<file path="src/rtl/spi_flash_rd_wb.sv">
// Read-only Wishbone slave: every word read becomes one SPI READ (0x03) transaction
// (command, 24-bit byte address, four data bytes) on an SPI mode-0 serial flash.
module spi_flash_rd_wb #(
  parameter int CLK_DIV  = 1,
  parameter int FLASH_AW = 24
) (
  input  logic        clock,
  input  logic        reset,
  input  logic [31:0] wb_adr,
  input  logic [31:0] wb_dat_w,
  input  logic [3:0]  wb_sel,
  input  logic        wb_cyc,
  input  logic        wb_stb,
  input  logic        wb_we,
  output logic [31:0] wb_dat_r,
  output logic        wb_ack,
  output logic        wb_err,
  output logic        flash_sck,
  output logic        flash_csn,
  output logic        flash_sdo,
  input  logic        flash_sdi
);

  localparam int DIV_W = $clog2(CLK_DIV) + 1;
  localparam logic [DIV_W-1:0] DIV_LAST = DIV_W'(CLK_DIV - 1);
  localparam logic [DIV_W-1:0] DIV_ONE  = DIV_W'(1'b1);
  localparam logic [6:0]       BIT_LAST = 7'd63;

  typedef enum logic [1:0] {
    IDLE  = 2'd0,
    SHIFT = 2'd1,
    DONE  = 2'd2,
    ERR   = 2'd3
  } state_t;

  state_t           state_r;
  logic [DIV_W-1:0] div_r;
  logic [6:0]       bit_r;
  logic [31:0]      shift_r;
  logic [31:0]      rx_r;
  logic [31:0]      cmd_s;
  logic             req_s;
  logic             unused_s;

  // The flash returns the lowest-addressed byte first; the bus word is little-endian.
  function automatic logic [31:0] byte_swap(input logic [31:0] w);
    return {w[7:0], w[15:8], w[23:16], w[31:24]};
  endfunction

  assign req_s    = wb_cyc & wb_stb & ~wb_ack & ~wb_err;
  assign cmd_s    = {8'h03, wb_adr[FLASH_AW-1:2], 2'b00};
  assign unused_s = ^{wb_dat_w, wb_sel, wb_adr[31:FLASH_AW], wb_adr[1:0]};

  // Transaction sequencer: bus handshake, SCK/CSN generation and both shift registers.
  always_ff @(posedge clock or posedge reset) begin
    if (reset) begin
      state_r   <= IDLE;
      div_r     <= '0;
      bit_r     <= 7'd0;
      shift_r   <= 32'h0;
      rx_r      <= 32'h0;
      wb_dat_r  <= 32'h0;
      wb_ack    <= 1'b0;
      wb_err    <= 1'b0;
      flash_sck <= 1'b0;
      flash_csn <= 1'b1;
      flash_sdo <= 1'b0;
    end else begin
      case (state_r)
        IDLE: begin
          wb_ack <= 1'b0;
          wb_err <= 1'b0;
          if (req_s && wb_we) begin
            wb_err  <= 1'b1;
            state_r <= ERR;
          end else if (req_s) begin
            // First bit goes out together with the CSN fall; shift_r holds the rest.
            flash_sdo <= cmd_s[31];
            shift_r   <= {cmd_s[30:0], 1'b0};
            flash_csn <= 1'b0;
            flash_sck <= 1'b0;
            div_r     <= '0;
            bit_r     <= 7'd0;
            state_r   <= SHIFT;
          end else begin
            state_r <= IDLE;
          end
        end
        SHIFT: begin
          if (!wb_cyc) begin
            flash_csn <= 1'b1;
            flash_sck <= 1'b0;
            flash_sdo <= 1'b0;
            state_r   <= IDLE;
          end else if (div_r != DIV_LAST) begin
            div_r <= div_r + DIV_ONE;
          end else begin
            div_r <= '0;
            if (!flash_sck) begin
              flash_sck <= 1'b1;
              rx_r      <= {rx_r[30:0], flash_sdi};
            end else if (bit_r == BIT_LAST) begin
              flash_sck <= 1'b0;
              flash_csn <= 1'b1;
              flash_sdo <= 1'b0;
              wb_ack    <= 1'b1;
              wb_dat_r  <= byte_swap(rx_r);
              state_r   <= DONE;
            end else begin
              flash_sck <= 1'b0;
              flash_sdo <= shift_r[31];
              shift_r   <= {shift_r[30:0], 1'b0};
              bit_r     <= bit_r + 7'd1;
            end
          end
        end
        DONE: begin
          wb_ack  <= 1'b0;
          state_r <= IDLE;
        end
        ERR: begin
          wb_err  <= 1'b0;
          state_r <= IDLE;
        end
        default: begin
          flash_csn <= 1'b1;
          flash_sck <= 1'b0;
          state_r   <= IDLE;
        end
      endcase
    end
  end

endmodule
</file>
<file path="config.mk">
export PLATFORM = ihp-sg13g2
export DESIGN_NAME = spi_flash_rd_wb
export DESIGN_NICKNAME = d
export VERILOG_FILES = /design/src/rtl/spi_flash_rd_wb.sv
export SDC_FILE = /design/constraint.sdc
export NUM_CORES = 1
export LEC_CHECK = 0
export ABC_AREA = 1
export BUFFER_PORTS_ARGS = -buffer_cell sg13g2_buf_2
export CORE_UTILIZATION = 59
export DETAILED_ROUTE_END_ITERATION = 7
export GPL_TIMING_DRIVEN = 0
export MAX_ROUTING_LAYER = Metal4
export PLACE_DENSITY = 0.95
export SKIP_LAST_GASP = 1
export SLEW_MARGIN = 10
export SYNTH_ARGS = -nofsm -noshare
export SYNTH_HDL_FRONTEND = slang
export SYNTH_SLANG_ARGS = --single-unit
</file>
<file path="constraint.sdc">
create_clock -name clock -period 5.8 [get_ports clock]
set_input_delay 0.29 -clock clock [delete_from_list [all_inputs] [get_ports clock]]
set_output_delay 0.29 -clock clock [all_outputs]
set_load 0.005 [all_outputs]
</file>
### After elaboration in Yosys (flattened, before gate mapping)

Cells that the tools add are included.

| operators by class | value |
|---|---|
| reductions and logical operators | 16 |
| bitwise operators | 7 |
| add/subtract/negate cells | 2 |
| multiplexer cells | 44 |
| equal/unequal tests | 14 |

Operators by type and width:

| kind | number |
|---|---|
| $mux 32 | 6 |
| $pmux 32 s2 | 1 |
| $mux 7 | 6 |
| $mux 1 | 18 |
| $reduce_and 5->1 | 3 |
| $ne 2x2->1 const B | 7 |
| $pmux 7 s2 | 1 |
| $pmux 1 s2 | 6 |
| $reduce_and 4->1 | 3 |
| $mux 2 | 5 |
| $ne 3x3->1 const B | 3 |
| $add 7x1->7 const B | 1 |
| $eq 7x6->1 const B | 1 |
| $reduce_and 7->1 | 1 |
| $pmux 2 s3 | 1 |
| $reduce_and 6->1 | 1 |
| $reduce_bool 2->1 | 3 |
| $eq 2x2->1 const B | 2 |
| $not 1->1 | 4 |
| $reduce_or 2->1 | 2 |
| $and 1x1->1 | 3 |
| $reduce_and 3->1 | 1 |
| $eq 2x1->1 const B | 1 |
| $logic_not 2->1 | 1 |
| 2 further kinds | 2 |

| storage, ports and cells | value |
|---|---|
| output and inout port bits | 37 |
| word-level logic and storage cells | 94 |
| input port bits | 74 |
| register bits | 111 |

### Logic depth before layout (Yosys ltp)

Gate-level depths: netlist of run 1.

| depth | value |
|---|---|
| word-level depth | 6 |
| depth in mapped cells | 10 |
| mapped depth without buffers | 9 |

### Worst setup path before layout of run 1

Ideal clock, no wire load.

| path | value |
|---|---|
| kind | flip-flop to flip-flop |
| start | reg bit_r[0] |
| end | reg wb_dat_r[11] |
| path buffers | 2 |
| path slack | 4.684 ns |
| cell stages (with the launch flop) | 9 |
| clock period less this slack | 1.116 ns |
| arrival time | 0.999 ns |
| setup time | 0.118 ns |
| required time | 5.682 ns |
| cell sequence | dfrbpq_1 nand3_1 nor3_2 nand3_1 buf_4 nor2_2 buf_8 nand3_1 nand2_1 |

| between the ends | value |
|---|---|
| cells in the longest elaborated chain, start to end | 2 |

Ends and longest elaborated chain:

| what | line | source |
|---|---|---|
| start: declaration | 38 | `logic [6:0] bit_r;` |
| start signal: assignment | 113 | `bit_r <= bit_r + 7'd1;` |
| $eq 7x6->1 | 102 | `end else if (bit_r == BIT_LAST) begin` |
| $reduce_and 5->1 (no source line) | n/a |  |
| end signal: assignment | 107 | `wb_dat_r <= byte_swap(rx_r);` |
| end: declaration | 15 | `output logic [31:0] wb_dat_r,` |

Every way passes these cells.
A chain may end at the register's enable or synchronous reset.

### Final worst setup path of run 1

| path | value |
|---|---|
| start | reg state_r[1] |
| end | reg shift_r[24] |

| between the ends | value |
|---|---|
| cells in the longest elaborated chain, start to end | 3 |
| elaborated cells on any way between the ends | 11 |
| those cells by class | eq/ne: 7; mux: 1; reduce/logical: 3 |

Ends and longest elaborated chain:

| what | line | source |
|---|---|---|
| start: declaration | 36 | `state_t state_r;` |
| start signal: assignment | 57 | `state_r <= IDLE;` |
| start signal: assignment | 75 | `state_r <= ERR;` |
| start signal: assignment | 84 | `state_r <= SHIFT;` |
| $eq 2x1->1 or $logic_not 2->1 (tied branches) | 69 | `case (state_r)` |
| $ne 2x2->1 (no source line) or $reduce_bool 2->1 (tied branches) | n/a |  |
| $reduce_and 7->1 (no source line) | n/a |  |
| end signal: assignment | 79 | `shift_r <= {cmd_s[30:0], 1'b0};` |
| end signal: assignment | 112 | `shift_r <= {shift_r[30:0], 1'b0};` |
| end: declaration | 39 | `logic [31:0] shift_r;` |

Several ways; a longest one is shown, not always the timed one.

==> results of run 1 <==
==> metal layers <==
layer	part of all wire (%)	vias up
Metal3	37	111
Metal5	0	-
Metal1	-	2012
Metal2	59	1826
Metal4	4.5	0
==> flip-flops by register name, summed over array words and instances, names as in the netlist <==
| register | cells |
|---|---|
| bit_r | 7 |
| flash_csn | 1 |
| flash_sck | 1 |
| flash_sdo | 1 |
| rx_r | 32 |
| shift_r | 29 |
| state_r | 2 |
| wb_ack | 1 |
| wb_dat_r | 32 |
| wb_err | 1 |
==> cells by family after synthesis <==
| logic type | count (synthesis) | synth area share [%] |
|---|---|---|
| buf+inv | 63 | 6.48 |
| simple gates | 282 | 26.2 |
| flops | 107 | 58.9 |
| mux | 23 | 4.69 |
| compound gates | 36 | 3.67 |
==> per-stage QoR <==
| step | worst slack [ns] | hold slack [ns] | instance area [µm²] | cells | utilization, % |
|---|---|---|---|---|---|
| final | 4.18 | 0.119 | 10300 | 646 | 69.3 |
| after global routing | 4.02 | 0.104 | 10300 | 646 | 69.3 |
| after CTS | 4.17 | 0.103 | 10300 | 646 | 69.3 |
| after detailed placement | 4.20 | 0.278 | 9830 | 624 | 66.4 |
| after global placement | 2.84 | 0.275 | 9480 | 575 | 64.0 |
| after floorplan | 3.46 | 0.265 | 8900 | 511 | - |
==> final cells by class <==
| class | count | area (µm²) |
|---|---|---|
| Buffer | 32 | 408 |
| Clock buffer | 17 | 392 |
| Clock inverter | 5 | 27.2 |
| Fill cell | 671 | 4550 |
| Inverter | 31 | 169 |
| Multi-Input combinational cell | 341 | 3080 |
| Sequential cell | 107 | 5240 |
| Timing Repair Buffer | 113 | 936 |
==> worst min-delay path by stage <==
stage,slack [ns],end
after detailed placement,0.28,wb_dat_r[23]$_DFFE_PP0P_
after global placement,0.28,wb_dat_r[29]$_DFFE_PP0P_
final,0.12,shift_r[3]$_DFFE_PP0P_
after CTS,0.10,shift_r[3]$_DFFE_PP0P_
after global routing,0.10,shift_r[3]$_DFFE_PP0P_
after floorplan,0.27,flash_csn$_DFFE_PP1P_
==> worst max-delay path, delay by kind of cell, from the launching register on <==
kind	cells	cell delay, ns
flops	1	0.20
buf+inv	6	0.72
simple gates	6	0.59
==> layout by cell type (no fill, tap or decap), types with 5 or more instances in the layout <==
master	netlist	routed
sg13g2_nand2_1	137	137
sg13g2_dfrbpq_1	107	107
sg13g2_nand3_1	67	67
sg13g2_buf_2	3	67
sg13g2_buf_1	13	62
sg13g2_inv_1	31	36
sg13g2_nand2_2	31	31
sg13g2_nor2_1	28	28
sg13g2_mux2_1	23	23
sg13g2_buf_8	6	22
sg13g2_a21oi_1	19	19
sg13g2_o21ai_1	17	17
sg13g2_buf_4	10	11
sg13g2_nand4_1	6	6
sg13g2_nand2b_1	5	5
sg13g2_nor3_1	5	5
==> power by group through the flow <==
stage	sequential, mW	combinational [mW]	clock [mW]
2_1_floorplan	1.37	0.305	0
3_3_place_gp	1.38	0.366	0
3_5_place_dp	1.39	0.420	0
4_1_cts	1.38	0.428	0.391
5_1_grt	1.40	0.476	0.417
6_report	1.38	0.427	0.385
==> flow_summary.html, run 1 <==
<table>
<tr><th>Metric</th><th>Value</th></tr>
<tr><th colspan="2">Status</th></tr>
<tr><td>Outcome</td><td>finished with violations</td></tr>
<tr><td>Violations in the final reports</td><td>fanout limit</td></tr>
<tr><th colspan="2">CTS</th></tr>
<tr><td>Maximum buffer depth of the clock tree</td><td>2</td></tr>
<tr><td>Clock latency at the later pin of the worst-skew pair</td><td>0.34 ns</td></tr>
<tr><td>Clock transition at the registers of the reported paths</td><td>0.04 ns</td></tr>
<tr><td>Post-CTS setup buffer count</td><td>0</td></tr>
<tr><td>Htree depth</td><td>4</td></tr>
<tr><td>Number of hold buffers added after cts</td><td>0</td></tr>
<tr><td>Total CTS buffers</td><td>17</td></tr>
<tr><td>CTS tree</td><td>built</td></tr>
<tr><td>Buffer cell driving the clock tree root</td><td>sg13g2_buf_4</td></tr>
<tr><td>Clock sink total</td><td>107</td></tr>
<tr><td>Count of instances resized after the clock tree is built</td><td>0</td></tr>
<tr><th colspan="2">Global routing</th></tr>
<tr><td>Global-route wire length before repair</td><td>26900 µm</td></tr>
<tr><td>Metal2 GRT Util</td><td>27.6%</td></tr>
<tr><td>Maximum number of pins on one net before global-route repair</td><td>17</td></tr>
<tr><td>Total global routing track utilization</td><td>13.3%</td></tr>
<tr><td>Vias in the first global route</td><td>4022</td></tr>
<tr><td>Busiest layer in global routing</td><td>Metal2</td></tr>
<tr><td>Metal4 usage in global routing</td><td>0.331%</td></tr>
<tr><td>GR Layer Usage Metal3</td><td>12.2%</td></tr>
<tr><td>Initial antenna violation count</td><td>0</td></tr>
<tr><td>Total congestion overflow</td><td>0</td></tr>
<tr><th colspan="2">Worst hold path</th></tr>
<tr><td>Class of the tightest hold or removal check</td><td>primary input to flop</td></tr>
<tr><td>Hold Path Stages</td><td>3</td></tr>
<tr><td>Beginning of the worst hold path</td><td>wb_adr[2]</td></tr>
<tr><th colspan="2">Routing</th></tr>
<tr><td>Number of DRC violations after detailed routing</td><td>0</td></tr>
<tr><td>Post-detailed-route wirelength per cell</td><td>26.1 µm</td></tr>
<tr><td>Vias after detailed routing</td><td>3949</td></tr>
<tr><td>Drt pass-1 iters</td><td>4</td></tr>
<tr><td>Metal3 WL</td><td>6190 µm</td></tr>
<tr><td>Total routed wirelength</td><td>16900 µm</td></tr>
<tr><td>DRT iter0 DRCs</td><td>336</td></tr>
<tr><td>Number of routed nets with antenna violations</td><td>0</td></tr>
<tr><td>Metal4 wire length</td><td>768 µm</td></tr>
<tr><td>Detail-routed via count per cell</td><td>6.11</td></tr>
<tr><td>Metal2 layer wirelength in the final routing</td><td>9920 µm</td></tr>
<tr><th colspan="2">Floorplan</th></tr>
<tr><td>Width of the die</td><td>158 µm</td></tr>
<tr><td>Initial Util</td><td>60.1%</td></tr>
<tr><td>Std-Cell Rows</td><td>32</td></tr>
<tr><td>Number of tap cells added at floorplan</td><td>0</td></tr>
<tr><td>Die Footprint</td><td>0.0249 mm²</td></tr>
<tr><td>Die Y</td><td>158 µm</td></tr>
<tr><td>Core area</td><td>0.0148 mm²</td></tr>
<tr><td>Io pins</td><td>111</td></tr>
<tr><th colspan="2">STA</th></tr>
<tr><td>Max-fanout violation count</td><td>1</td></tr>
<tr><td>Maximum clock frequency</td><td>618 MHz</td></tr>
<tr><td>Transition time at the pin with the least slew margin</td><td>0.250 ns</td></tr>
<tr><td>Max_slew headroom</td><td>90.0%</td></tr>
<tr><td>Final TNS setup</td><td>0 ns</td></tr>
<tr><td>Unrepaired setup endpoints after global routing</td><td>false</td></tr>
<tr><td>Final min period</td><td>1.62 ns</td></tr>
<tr><td>Final Hold Violating Endpoints</td><td>0</td></tr>
<tr><td>Pins Over Slew Limit</td><td>0</td></tr>
<tr><td>Period Utilization, post-route</td><td>27.9%</td></tr>
<tr><td>Setup violation total in the final timing report</td><td>0</td></tr>
<tr><td>Clock tree skew after final layout</td><td>0.00495 ns</td></tr>
<tr><th colspan="2">Synth</th></tr>
<tr><td>Sequential cell area fraction in the yosys report</td><td>58.9%</td></tr>
<tr><td>Netlist area before placement</td><td>0.00890 mm²</td></tr>
<tr><td>Flip-flop and latch count after synthesis</td><td>107</td></tr>
<tr><td>Top cell type's share of synthesized area</td><td>58.9%</td></tr>
<tr><td>Top cells by count, synth</td><td>sg13g2_nand2_1, sg13g2_dfrbpq_1, sg13g2_nand3_1</td></tr>
<tr><td>Mean area per synthesized cell</td><td>17.4 µm²</td></tr>
<tr><td>Leading post-synthesis cells by cell area</td><td>sg13g2_dfrbpq_1, sg13g2_nand2_1, sg13g2_nand3_1</td></tr>
<tr><td>Post-synthesis cell type count</td><td>19</td></tr>
<tr><td>Library cell occupying the most area in the post-synthesis netlist</td><td>sg13g2_dfrbpq_1</td></tr>
<tr><td>Top-count cell post-synth</td><td>sg13g2_nand2_1</td></tr>
<tr><td>Yosys Warn Count</td><td>1</td></tr>
<tr><td>Number of instances in the synthesized netlist</td><td>511</td></tr>
<tr><td>Ys flop type</td><td>sg13g2_dfrbpq_1</td></tr>
<tr><td>Syn_nets</td><td>585</td></tr>
<tr><th colspan="2">Worst setup path</th></tr>
<tr><td>Cell type with the highest occurrence count on the critical path</td><td>sg13g2_nand2_1</td></tr>
<tr><td>Launching element of the worst setup path</td><td>state_r[1]$_DFFE_PP0P_</td></tr>
<tr><td>R2R Setup Slk</td><td>4.18 ns</td></tr>
<tr><td>Worst Path Required</td><td>6.02 ns</td></tr>
<tr><td>Crit Path Class</td><td>flop to flop</td></tr>
<tr><td>Critical path's slowest cell</td><td>sg13g2_dfrbpq_1</td></tr>
<tr><td>End point of the critical path</td><td>shift_r[24]$_DFFE_PP0P_</td></tr>
<tr><td>Destination of the worst register-to-register timing path</td><td>shift_r[24]$_DFFE_PP0P_</td></tr>
<tr><td>Reg2Reg Depth</td><td>12</td></tr>
<tr><td>Startpoint Class</td><td>flop</td></tr>
<tr><td>Maximum fanout count along the critical path</td><td>8</td></tr>
<tr><td>Worst flop-to-flop path startpoint</td><td>state_r[1]$_DFFE_PP0P_</td></tr>
<tr><td>Worst setup EP type</td><td>flop</td></tr>
<tr><td>Arrival time at the worst endpoint</td><td>1.84 ns</td></tr>
<tr><td>Critical path, cell by cell</td><td>inv_1, nand2_1, inv_1, buf_2, buf_1, nand2_1, nand2_1, nand2_2, buf_8, buf_1, nand2_2, nand2_1</td></tr>
<tr><td>Maximum single-stage delay on the critical path</td><td>0.20 ns</td></tr>
<tr><th colspan="2">Finish</th></tr>
<tr><td>Share of post-route cells with drive strength above 1</td><td>20.6%</td></tr>
<tr><td>Ant. Diodes</td><td>0</td></tr>
<tr><td>Post-layout nets</td><td>717</td></tr>
<tr><td>Relative area change from synthesis to final layout</td><td>15.2%</td></tr>
<tr><th colspan="2">Power and ir drop</th></tr>
<tr><td>Power Total</td><td>2.19 mW</td></tr>
<tr><td>Ratio of total power to cell area</td><td>214 mW/mm²</td></tr>
<tr><td>IR Drop Worst-Case VDD</td><td>6.28 mV</td></tr>
<tr><td>Relative contribution of combinational cells to total power</td><td>19.5%</td></tr>
<tr><td>Clock share of power</td><td>17.6%</td></tr>
<tr><td>Static power due to leakage</td><td>352 nW</td></tr>
<tr><td>Internal power summed over all cells</td><td>1.69 mW</td></tr>
<tr><td>Net switching component of the power</td><td>0.502 mW</td></tr>
<tr><td>Sequential fraction of design power</td><td>63.0%</td></tr>
<tr><td>Switching part of the total</td><td>22.9%</td></tr>
<tr><th colspan="2">Placed design</th></tr>
<tr><td>Detail Placement HPWL</td><td>13100 µm</td></tr>
<tr><td>Global placement routability congestion</td><td>0.583</td></tr>
<tr><td>Number of buffer cells added on primary ports</td><td>64</td></tr>
<tr><th colspan="2">Run</th></tr>
<tr><td>Max-cap check violation count</td><td>0</td></tr>
</table>
(Power assumes the default switching activity.)
==> run 2: changes to the inputs <==
--- a/config.mk
+++ b/config.mk
@@ -7,11 +7,11 @@
 export LEC_CHECK = 0
 export ABC_AREA = 1
 export BUFFER_PORTS_ARGS = -buffer_cell sg13g2_buf_2
-export CORE_UTILIZATION = 59
+export CORE_UTILIZATION = 55
 export DETAILED_ROUTE_END_ITERATION = 7
 export GPL_TIMING_DRIVEN = 0
 export MAX_ROUTING_LAYER = Metal4
-export PLACE_DENSITY = 0.95
+export PLACE_DENSITY = 0.93
 export SKIP_LAST_GASP = 1
 export SLEW_MARGIN = 10
 export SYNTH_ARGS = -nofsm -noshare
==> constraint.sdc (replaced) <==
create_clock -name clock -period 1.7 [get_ports clock]
set_input_delay 0.085 -clock clock [delete_from_list [all_inputs] [get_ports clock]]
set_output_delay 0.085 -clock clock [all_outputs]
set_load 0.005 [all_outputs]
==> run 2 against run 1 <==
The flow still finishes with violations (fanout limit). Die area is 5.6% higher. Core utilization is 3.5 points lower. Combinational power grew to 3.4 times the previous value. Cell area is 1.3% higher. Global-route usage is 1.3 points lower. Wire length is 2.7% lower. First-iteration DRC count is 27% lower. Worst setup slack worse by 4.1 ns. Final cell count is 1.9% higher. Via count is 0.89% higher. Critical path type unchanged.
==> flow_summary.html, run 2 (same netlist as run 1, synthesis figures left out) <==
<table>
<tr><th>Metric</th><th>Value</th></tr>
<tr><th colspan="2">Status</th></tr>
<tr><td>Outcome</td><td>finished with violations</td></tr>
<tr><td>Violations in the final reports</td><td>fanout limit</td></tr>
<tr><th colspan="2">STA</th></tr>
<tr><td>Final Hold Violating Endpoints</td><td>0</td></tr>
<tr><td>Final min period</td><td>1.61 ns</td></tr>
<tr><td>Maximum clock frequency</td><td>621 MHz</td></tr>
<tr><td>Worst hold slack after final layout</td><td>0.0359 ns</td></tr>
<tr><td>Setup violation total in the final timing report</td><td>0</td></tr>
<tr><td>Final setup margin</td><td>0.0885 ns</td></tr>
<tr><td>Max_slew headroom</td><td>89.9%</td></tr>
<tr><td>Pins Over Slew Limit</td><td>0</td></tr>
<tr><td>Period Utilization, post-route</td><td>94.8%</td></tr>
<tr><td>Transition time at the pin with the least slew margin</td><td>0.253 ns</td></tr>
<tr><td>Max-fanout violation count</td><td>1</td></tr>
<tr><td>Clock tree skew after final layout</td><td>0.00671 ns</td></tr>
<tr><th colspan="2">Global routing</th></tr>
<tr><td>Maximum number of pins on one net before global-route repair</td><td>17</td></tr>
<tr><td>Total congestion overflow</td><td>0</td></tr>
<tr><td>Total global routing track utilization</td><td>11.9%</td></tr>
<tr><td>Vias in the first global route</td><td>4051</td></tr>
<tr><td>Initial antenna violation count</td><td>0</td></tr>
<tr><td>Global-route wire length before repair</td><td>26300 µm</td></tr>
<tr><th colspan="2">Worst setup path</th></tr>
<tr><td>R2R Setup Slk</td><td>0.09 ns</td></tr>
<tr><td>Worst Path Required</td><td>1.92 ns</td></tr>
<tr><td>Reg2Reg Depth</td><td>9</td></tr>
<tr><td>Startpoint Class</td><td>flop</td></tr>
<tr><td>Launching element of the worst setup path</td><td>bit_r[0]$_DFFE_PP0P_</td></tr>
<tr><td>Worst setup EP type</td><td>flop</td></tr>
<tr><td>Worst flop-to-flop path startpoint</td><td>bit_r[0]$_DFFE_PP0P_</td></tr>
<tr><td>Maximum fanout count along the critical path</td><td>8</td></tr>
<tr><td>Arrival time at the worst endpoint</td><td>1.83 ns</td></tr>
<tr><td>Destination of the worst register-to-register timing path</td><td>bit_r[2]$_DFFE_PP0P_</td></tr>
<tr><td>End point of the critical path</td><td>bit_r[2]$_DFFE_PP0P_</td></tr>
<tr><td>Crit Path Class</td><td>flop to flop</td></tr>
<tr><th colspan="2">Routing</th></tr>
<tr><td>Detail-routed via count per cell</td><td>6.05</td></tr>
<tr><td>Number of routed nets with antenna violations</td><td>0</td></tr>
<tr><td>Number of DRC violations after detailed routing</td><td>0</td></tr>
<tr><td>Total routed wirelength</td><td>16400 µm</td></tr>
<tr><td>Vias after detailed routing</td><td>3984</td></tr>
<tr><td>DRT iter0 DRCs</td><td>246</td></tr>
<tr><td>Post-detailed-route wirelength per cell</td><td>25.0 µm</td></tr>
<tr><td>Drt pass-1 iters</td><td>4</td></tr>
<tr><th colspan="2">Floorplan</th></tr>
<tr><td>Width of the die</td><td>162 µm</td></tr>
<tr><td>Initial Util</td><td>56.3%</td></tr>
<tr><td>Std-Cell Rows</td><td>33</td></tr>
<tr><td>Number of tap cells added at floorplan</td><td>0</td></tr>
<tr><td>Die Footprint</td><td>0.0263 mm²</td></tr>
<tr><td>Die Y</td><td>162 µm</td></tr>
<tr><td>Io pins</td><td>111</td></tr>
<tr><td>Core area</td><td>0.0158 mm²</td></tr>
<tr><th colspan="2">Finish</th></tr>
<tr><td>Commonest cells after routing, fill and taps aside</td><td>sg13g2_nand2_1, sg13g2_dfrbpq_1, sg13g2_buf_1, sg13g2_buf_2, sg13g2_nand3_1</td></tr>
<tr><td>Relative area change from synthesis to final layout</td><td>16.7%</td></tr>
<tr><td>Ant. Diodes</td><td>0</td></tr>
<tr><td>Most frequent standard cell in the layout excluding fill and tap cells</td><td>sg13g2_nand2_1</td></tr>
<tr><td>Post-layout nets</td><td>729</td></tr>
<tr><td>Share of post-route cells with drive strength above 1</td><td>20.7%</td></tr>
<tr><td>Largest registers</td><td>rx_r: 32 flops, wb_dat_r: 32 flops, shift_r: 29 flops</td></tr>
<tr><th colspan="2">CTS</th></tr>
<tr><td>Count of instances resized after the clock tree is built</td><td>0</td></tr>
<tr><td>Clock latency at the later pin of the worst-skew pair</td><td>0.34 ns</td></tr>
<tr><td>CTS tree</td><td>built</td></tr>
<tr><td>Maximum buffer depth of the clock tree</td><td>2</td></tr>
<tr><td>Htree depth</td><td>4</td></tr>
<tr><td>Clock transition at the registers of the reported paths</td><td>0.04 ns</td></tr>
<tr><td>Buffer cell driving the clock tree root</td><td>sg13g2_buf_4</td></tr>
<tr><td>Total CTS buffers</td><td>17</td></tr>
<tr><td>Clock sink total</td><td>107</td></tr>
<tr><th colspan="2">Worst hold path</th></tr>
<tr><td>Class of the tightest hold or removal check</td><td>primary input to flop</td></tr>
<tr><th colspan="2">Placed design</th></tr>
<tr><td>Global placement routability congestion</td><td>0.592</td></tr>
<tr><td>Post-place setup slack</td><td>0.110 ns</td></tr>
<tr><td>Detail Placement HPWL</td><td>12500 µm</td></tr>
<tr><td>Number of buffer cells added on primary ports</td><td>64</td></tr>
<tr><th colspan="2">Power and ir drop</th></tr>
<tr><td>IR Drop Worst-Case VDD</td><td>70.4 mV</td></tr>
<tr><td>Static power due to leakage</td><td>403 nW</td></tr>
<tr><td>Ratio of total power to cell area</td><td>718 mW/mm²</td></tr>
<tr><th colspan="2">Run</th></tr>
<tr><td>Max-cap check violation count</td><td>0</td></tr>
</table>
-- run 2: changes by cell type in the layout (fill, tap and decap cells not counted), sizes merged --
cell,previous run,this run
dlygate4sd3,0,3
buf,162,171
-- run 2: final cells by class --
type | instances | area, µm²
Multi-Input combinational cell | 341 | 3080
Clock inverter | 5 | 27.2
Fill cell | 760 | 5420
Sequential cell | 107 | 5240
Buffer | 32 | 408
Clock buffer | 17 | 392
Inverter | 31 | 171
Timing Repair Buffer | 125 | 1070
-- run 2: worst min path at each step --
stage          startpoint                     end  slack [ns]  depth (start not counted)
2_1_floorplan   flash_sdi     rx_r[0]$_DFFE_PP0P_        0.18                          2
3_3_place_gp    flash_sdi     rx_r[0]$_DFFE_PP0P_        0.26                          3
3_5_place_dp    flash_sdi     rx_r[0]$_DFFE_PP0P_        0.26                          3
4_1_cts         wb_adr[3]  shift_r[4]$_DFFE_PP0P_        0.03                          4
5_1_grt         wb_adr[6]  shift_r[7]$_DFFE_PP0P_       0.008                          4
6_report        wb_adr[6]  shift_r[7]$_DFFE_PP0P_        0.04                          4
-- run 2: through the flow --
| step | power [mW] | std cells | TNS (ns) | instance area [µm²] | utilization (%) |
|---|---|---|---|---|---|
| 6_report | 7.46 | 658 | 0 | 10400 | 65.7 |
| 5_1_grt | 7.79 | 658 | -0.169 | 10400 | 65.7 |
| 4_1_cts | 7.47 | 649 | 0 | 10300 | 65.2 |
| 3_5_place_dp | 6.15 | 624 | 0 | 9840 | 62.2 |
| 3_3_place_gp | 5.95 | 575 | 0 | 9480 | 60.0 |
| 2_1_floorplan | 5.69 | 511 | 0 | 8900 | - |
-- run 2: timing repair --
item | 4_1_cts | 5_1_grt
hold buffers | 3 | 0
setup buffers | 0 | 9
setup endpoints to repair | 0 | 29
endpoints found under the hold margin | 4 | 0
-- run 2: routing by layer --
layer / track usage, % / routed length [µm] / share of wire [%]
Metal5: - / 0 / 0
Metal3: 11.1 / 5970 / 36
Metal4: 0.0863 / 463 / 2.8
Metal2: 24.9 / 10000 / 61
-- run 2: where the power goes --
| part | internal [mW] | total, mW | switching [mW] |
|---|---|---|---|
| combinational | 0.659 | 1.45 | 0.793 |
| sequential | 4.39 | 4.71 | 0.312 |
| clock | 0.719 | 1.30 | 0.582 |
-- run 2: critical path, stage by stage, from the launching register on --
cell and delay (ns):
sg13g2_dfrbpq_1 0.23, sg13g2_nand3_1 0.17, sg13g2_nor3_2 0.15, sg13g2_nand4_1 0.26, sg13g2_buf_4 0.15, sg13g2_buf_1 0.14
sg13g2_buf_4 0.12, sg13g2_buf_1 0.14, sg13g2_nand3_1 0.07, sg13g2_nand2_1 0.06
==> run 3: changes to the inputs <==
--- a/config.mk
+++ b/config.mk
@@ -7,9 +7,11 @@
 export LEC_CHECK = 0
 export ABC_AREA = 1
 export BUFFER_PORTS_ARGS = -buffer_cell sg13g2_buf_2
+export CORE_ASPECT_RATIO = 0.9
 export CORE_UTILIZATION = 55
 export DETAILED_ROUTE_END_ITERATION = 7
 export GPL_TIMING_DRIVEN = 0
+export HOLD_SLACK_MARGIN = 0.02
 export MAX_ROUTING_LAYER = Metal4
 export PLACE_DENSITY = 0.93
 export SKIP_LAST_GASP = 1
==> run 3 against run 2 <==
Critical path depth increased by 1. The flow still finishes with violations (fanout limit). Fmax decreased by 2.8%. Largest power group unchanged. Critical endpoint is now bit_r[1]$_DFFE_PP0P_. Die area about the same. Highest routed layer unchanged. Sequential share of layout area grew 0.13 points. Combinational power hardly changed. Via count decreased by 1.2%. Largest cell class unchanged.
==> flow_summary.html, run 3 (same netlist as run 1, synthesis figures left out) <==
<table>
<tr><th>Metric</th><th>Value</th></tr>
<tr><th colspan="2">Global routing</th></tr>
<tr><td>Global-route wire length before repair</td><td>25600 µm</td></tr>
<tr><td>Initial antenna violation count</td><td>0</td></tr>
<tr><td>GR Layer Usage Metal3</td><td>12.3%</td></tr>
<tr><td>Maximum number of pins on one net before global-route repair</td><td>17</td></tr>
<tr><td>Metal4 usage in global routing</td><td>0.175%</td></tr>
<tr><td>Metal2 GRT Util</td><td>22.4%</td></tr>
<tr><td>Busiest layer in global routing</td><td>Metal2</td></tr>
<tr><td>Total congestion overflow</td><td>0</td></tr>
<tr><td>Vias in the first global route</td><td>4035</td></tr>
<tr><td>Total global routing track utilization</td><td>11.7%</td></tr>
<tr><th colspan="2">Finish</th></tr>
<tr><td>Number of filler cells placed in the layout</td><td>727</td></tr>
<tr><td>Share of post-route cells with drive strength above 1</td><td>20.8%</td></tr>
<tr><td>Largest registers</td><td>rx_r: 32 flops, wb_dat_r: 32 flops, shift_r: 29 flops</td></tr>
<tr><td>Relative area change from synthesis to final layout</td><td>16.4%</td></tr>
<tr><td>Most frequent standard cell in the layout excluding fill and tap cells</td><td>sg13g2_nand2_1</td></tr>
<tr><td>Non-Filler Instances</td><td>655</td></tr>
<tr><td>Post-layout nets</td><td>726</td></tr>
<tr><td>Ant. Diodes</td><td>0</td></tr>
<tr><td>Commonest cells after routing, fill and taps aside</td><td>sg13g2_nand2_1, sg13g2_dfrbpq_1, sg13g2_buf_2, sg13g2_nand3_1, sg13g2_buf_1</td></tr>
<tr><th colspan="2">Routing</th></tr>
<tr><td>Metal3 WL</td><td>6530 µm</td></tr>
<tr><td>Total routed wirelength</td><td>16200 µm</td></tr>
<tr><td>Post-detailed-route wirelength per cell</td><td>24.7 µm</td></tr>
<tr><td>Metal2 layer wirelength in the final routing</td><td>9140 µm</td></tr>
<tr><td>Number of routed nets with antenna violations</td><td>0</td></tr>
<tr><td>Drt pass-1 iters</td><td>4</td></tr>
<tr><td>DRT iter0 DRCs</td><td>251</td></tr>
<tr><td>Metal4 wire length</td><td>517 µm</td></tr>
<tr><td>Detail-routed via count per cell</td><td>6.01</td></tr>
<tr><td>Vias after detailed routing</td><td>3936</td></tr>
<tr><td>Number of DRC violations after detailed routing</td><td>0</td></tr>
<tr><th colspan="2">CTS</th></tr>
<tr><td>Maximum buffer depth of the clock tree</td><td>2</td></tr>
<tr><td>Total CTS buffers</td><td>17</td></tr>
<tr><td>Clock latency at the later pin of the worst-skew pair</td><td>0.33 ns</td></tr>
<tr><td>Buffer cell driving the clock tree root</td><td>sg13g2_buf_4</td></tr>
<tr><td>Htree depth</td><td>4</td></tr>
<tr><td>Count of instances resized after the clock tree is built</td><td>0</td></tr>
<tr><td>Clock transition at the registers of the reported paths</td><td>0.04 ns</td></tr>
<tr><td>CTS tree</td><td>built</td></tr>
<tr><td>Clock sink total</td><td>107</td></tr>
<tr><th colspan="2">Worst setup path</th></tr>
<tr><td>Maximum fanout count along the critical path</td><td>8</td></tr>
<tr><td>Destination of the worst register-to-register timing path</td><td>bit_r[1]$_DFFE_PP0P_</td></tr>
<tr><td>Maximum single-stage delay on the critical path</td><td>0.25 ns</td></tr>
<tr><td>Kind of cell with the highest combined delay on the critical path</td><td>simple AND/OR/NAND/NOR gates</td></tr>
<tr><td>Count of buffering cells on the critical path with inverters included</td><td>5</td></tr>
<tr><td>R2R Setup Slk</td><td>0.04 ns</td></tr>
<tr><td>Critical path, cell by cell</td><td>nand3_1, nor3_2, nand4_1, buf_2, buf_4, buf_1, buf_4, buf_1, nand3_1, nand2_1</td></tr>
<tr><td>Worst setup EP type</td><td>flop</td></tr>
<tr><td>Arrival time at the worst endpoint</td><td>1.87 ns</td></tr>
<tr><td>Critical path's slowest cell</td><td>sg13g2_dfrbpq_1</td></tr>
<tr><td>Worst flop-to-flop path startpoint</td><td>bit_r[0]$_DFFE_PP0P_</td></tr>
<tr><td>Reg2Reg Depth</td><td>10</td></tr>
<tr><td>Startpoint Class</td><td>flop</td></tr>
<tr><td>Launching element of the worst setup path</td><td>bit_r[0]$_DFFE_PP0P_</td></tr>
<tr><td>Crit Path Class</td><td>flop to flop</td></tr>
<tr><td>Worst Path Required</td><td>1.91 ns</td></tr>
<tr><th colspan="2">Floorplan</th></tr>
<tr><td>Initial Util</td><td>56.9%</td></tr>
<tr><td>Die Footprint</td><td>0.0263 mm²</td></tr>
<tr><td>Std-Cell Rows</td><td>31</td></tr>
<tr><td>Die Y</td><td>156 µm</td></tr>
<tr><td>Core area</td><td>0.0156 mm²</td></tr>
<tr><td>Io pins</td><td>111</td></tr>
<tr><td>Width of the die</td><td>169 µm</td></tr>
<tr><td>Number of tap cells added at floorplan</td><td>0</td></tr>
<tr><th colspan="2">STA</th></tr>
<tr><td>Max_slew headroom</td><td>90.0%</td></tr>
<tr><td>Final min period</td><td>1.66 ns</td></tr>
<tr><td>Clock tree skew after final layout</td><td>0.00436 ns</td></tr>
<tr><td>Maximum clock frequency</td><td>603 MHz</td></tr>
<tr><td>Period Utilization, post-route</td><td>97.5%</td></tr>
<tr><td>Transition time at the pin with the least slew margin</td><td>0.250 ns</td></tr>
<tr><td>Max-fanout violation count</td><td>1</td></tr>
<tr><td>Setup violation total in the final timing report</td><td>0</td></tr>
<tr><td>Unrepaired setup endpoints after global routing</td><td>true</td></tr>
<tr><td>Final TNS setup</td><td>0 ns</td></tr>
<tr><td>Final Hold Violating Endpoints</td><td>0</td></tr>
<tr><td>Pins Over Slew Limit</td><td>0</td></tr>
<tr><th colspan="2">Worst hold path</th></tr>
<tr><td>Worst hold path endpoint</td><td>shift_r[5]$_DFFE_PP0P_</td></tr>
<tr><td>Class of the tightest hold or removal check</td><td>primary input to flop</td></tr>
<tr><td>Beginning of the worst hold path</td><td>wb_adr[4]</td></tr>
<tr><td>Hold Path Stages</td><td>4</td></tr>
<tr><th colspan="2">Power and ir drop</th></tr>
<tr><td>Power Total</td><td>7.45 mW</td></tr>
<tr><td>Ratio of total power to cell area</td><td>719 mW/mm²</td></tr>
<tr><td>Static power due to leakage</td><td>397 nW</td></tr>
<tr><td>IR Drop Worst-Case VDD</td><td>9.04 mV</td></tr>
<tr><th colspan="2">Status</th></tr>
<tr><td>Outcome</td><td>finished with violations</td></tr>
<tr><td>Violations in the final reports</td><td>fanout limit</td></tr>
<tr><th colspan="2">Placed design</th></tr>
<tr><td>Detail Placement HPWL</td><td>12200 µm</td></tr>
<tr><td>Cell Count Post-Placement</td><td>623</td></tr>
<tr><td>Number of buffer cells added on primary ports</td><td>64</td></tr>
<tr><td>Global placement routability congestion</td><td>0.630</td></tr>
<tr><th colspan="2">Run</th></tr>
<tr><td>Max-cap check violation count</td><td>0</td></tr>
</table>
-- run 3: what timing repair did --
action | 4_1_cts | 5_1_grt
setup buffers | 0 | 6
setup endpoints to repair | 0 | 46
hold endpoints to repair | 4 | 1
hold buffers | 3 | 1
-- run 3: area by class of cell --
type / count / area, µm² / area share (%)
inverter: 31 / 171 / 1.65
sequential: 107 / 5240 / 50.6
clock inverter: 5 / 27.2 / 0.263
timing repair buffer: 122 / 1040 / 10.1
buffer: 32 / 408 / 3.94
clock buffer: 17 / 392 / 3.78
multi-input combinational: 341 / 3080 / 29.7
-- run 3: worst max path at each step --
stage | end | slack, ns | cells past startpoint
after floorplan | bit_r[0]$_DFFE_PP0P_ | 0.47 | 1
after global placement | shift_r[20]$_DFFE_PP0P_ | 0.09 | 2
after detailed placement | shift_r[19]$_DFFE_PP0P_ | 0.11 | 12
after CTS | bit_r[1]$_DFFE_PP0P_ | 0.06 | 9
after global routing | shift_r[4]$_DFFE_PP0P_ | -0.09 | 10
final | bit_r[1]$_DFFE_PP0P_ | 0.04 | 10
-- run 3: through the flow --
| step | setup slack [ns] | hold WS [ns] | util, % | cell area (µm²) |
|---|---|---|---|---|
| CTS | 0.0626 | 0.0214 | 65.9 | 10300 |
| finish | 0.0420 | 0.0372 | 66.3 | 10400 |
| global placement | 0.0876 | 0.258 | 60.6 | 9480 |
| detailed placement | 0.112 | 0.260 | 62.9 | 9830 |
| floorplan | 0.470 | 0.184 | - | 8900 |
| global route | -0.0867 | 0.0211 | 66.3 | 10400 |
-- run 3: worst register-to-register path, stage delays in order (launching register included) --
cell	delay (ns)
sg13g2_dfrbpq_1	0.25
sg13g2_nand3_1	0.16
sg13g2_nor3_2	0.19
sg13g2_nand4_1	0.18
sg13g2_buf_2	0.13
sg13g2_buf_4	0.08
sg13g2_buf_1	0.15
sg13g2_buf_4	0.12
sg13g2_buf_1	0.14
sg13g2_nand3_1	0.07
sg13g2_nand2_1	0.07
-- run 3: power by group --
group | internal [mW] | switching (mW)
sequential | 4.39 | 0.311
clock | 0.718 | 0.584
combinational | 0.663 | 0.779
total | 5.78 | 1.67
-- run 3: routing by layer --
metal   vias to the layer above  share of wire, %
Metal5                        -                 0
Metal4                        0               3.2
Metal3                      101                40
Metal2                     1808                56
Metal1                     2027                 -
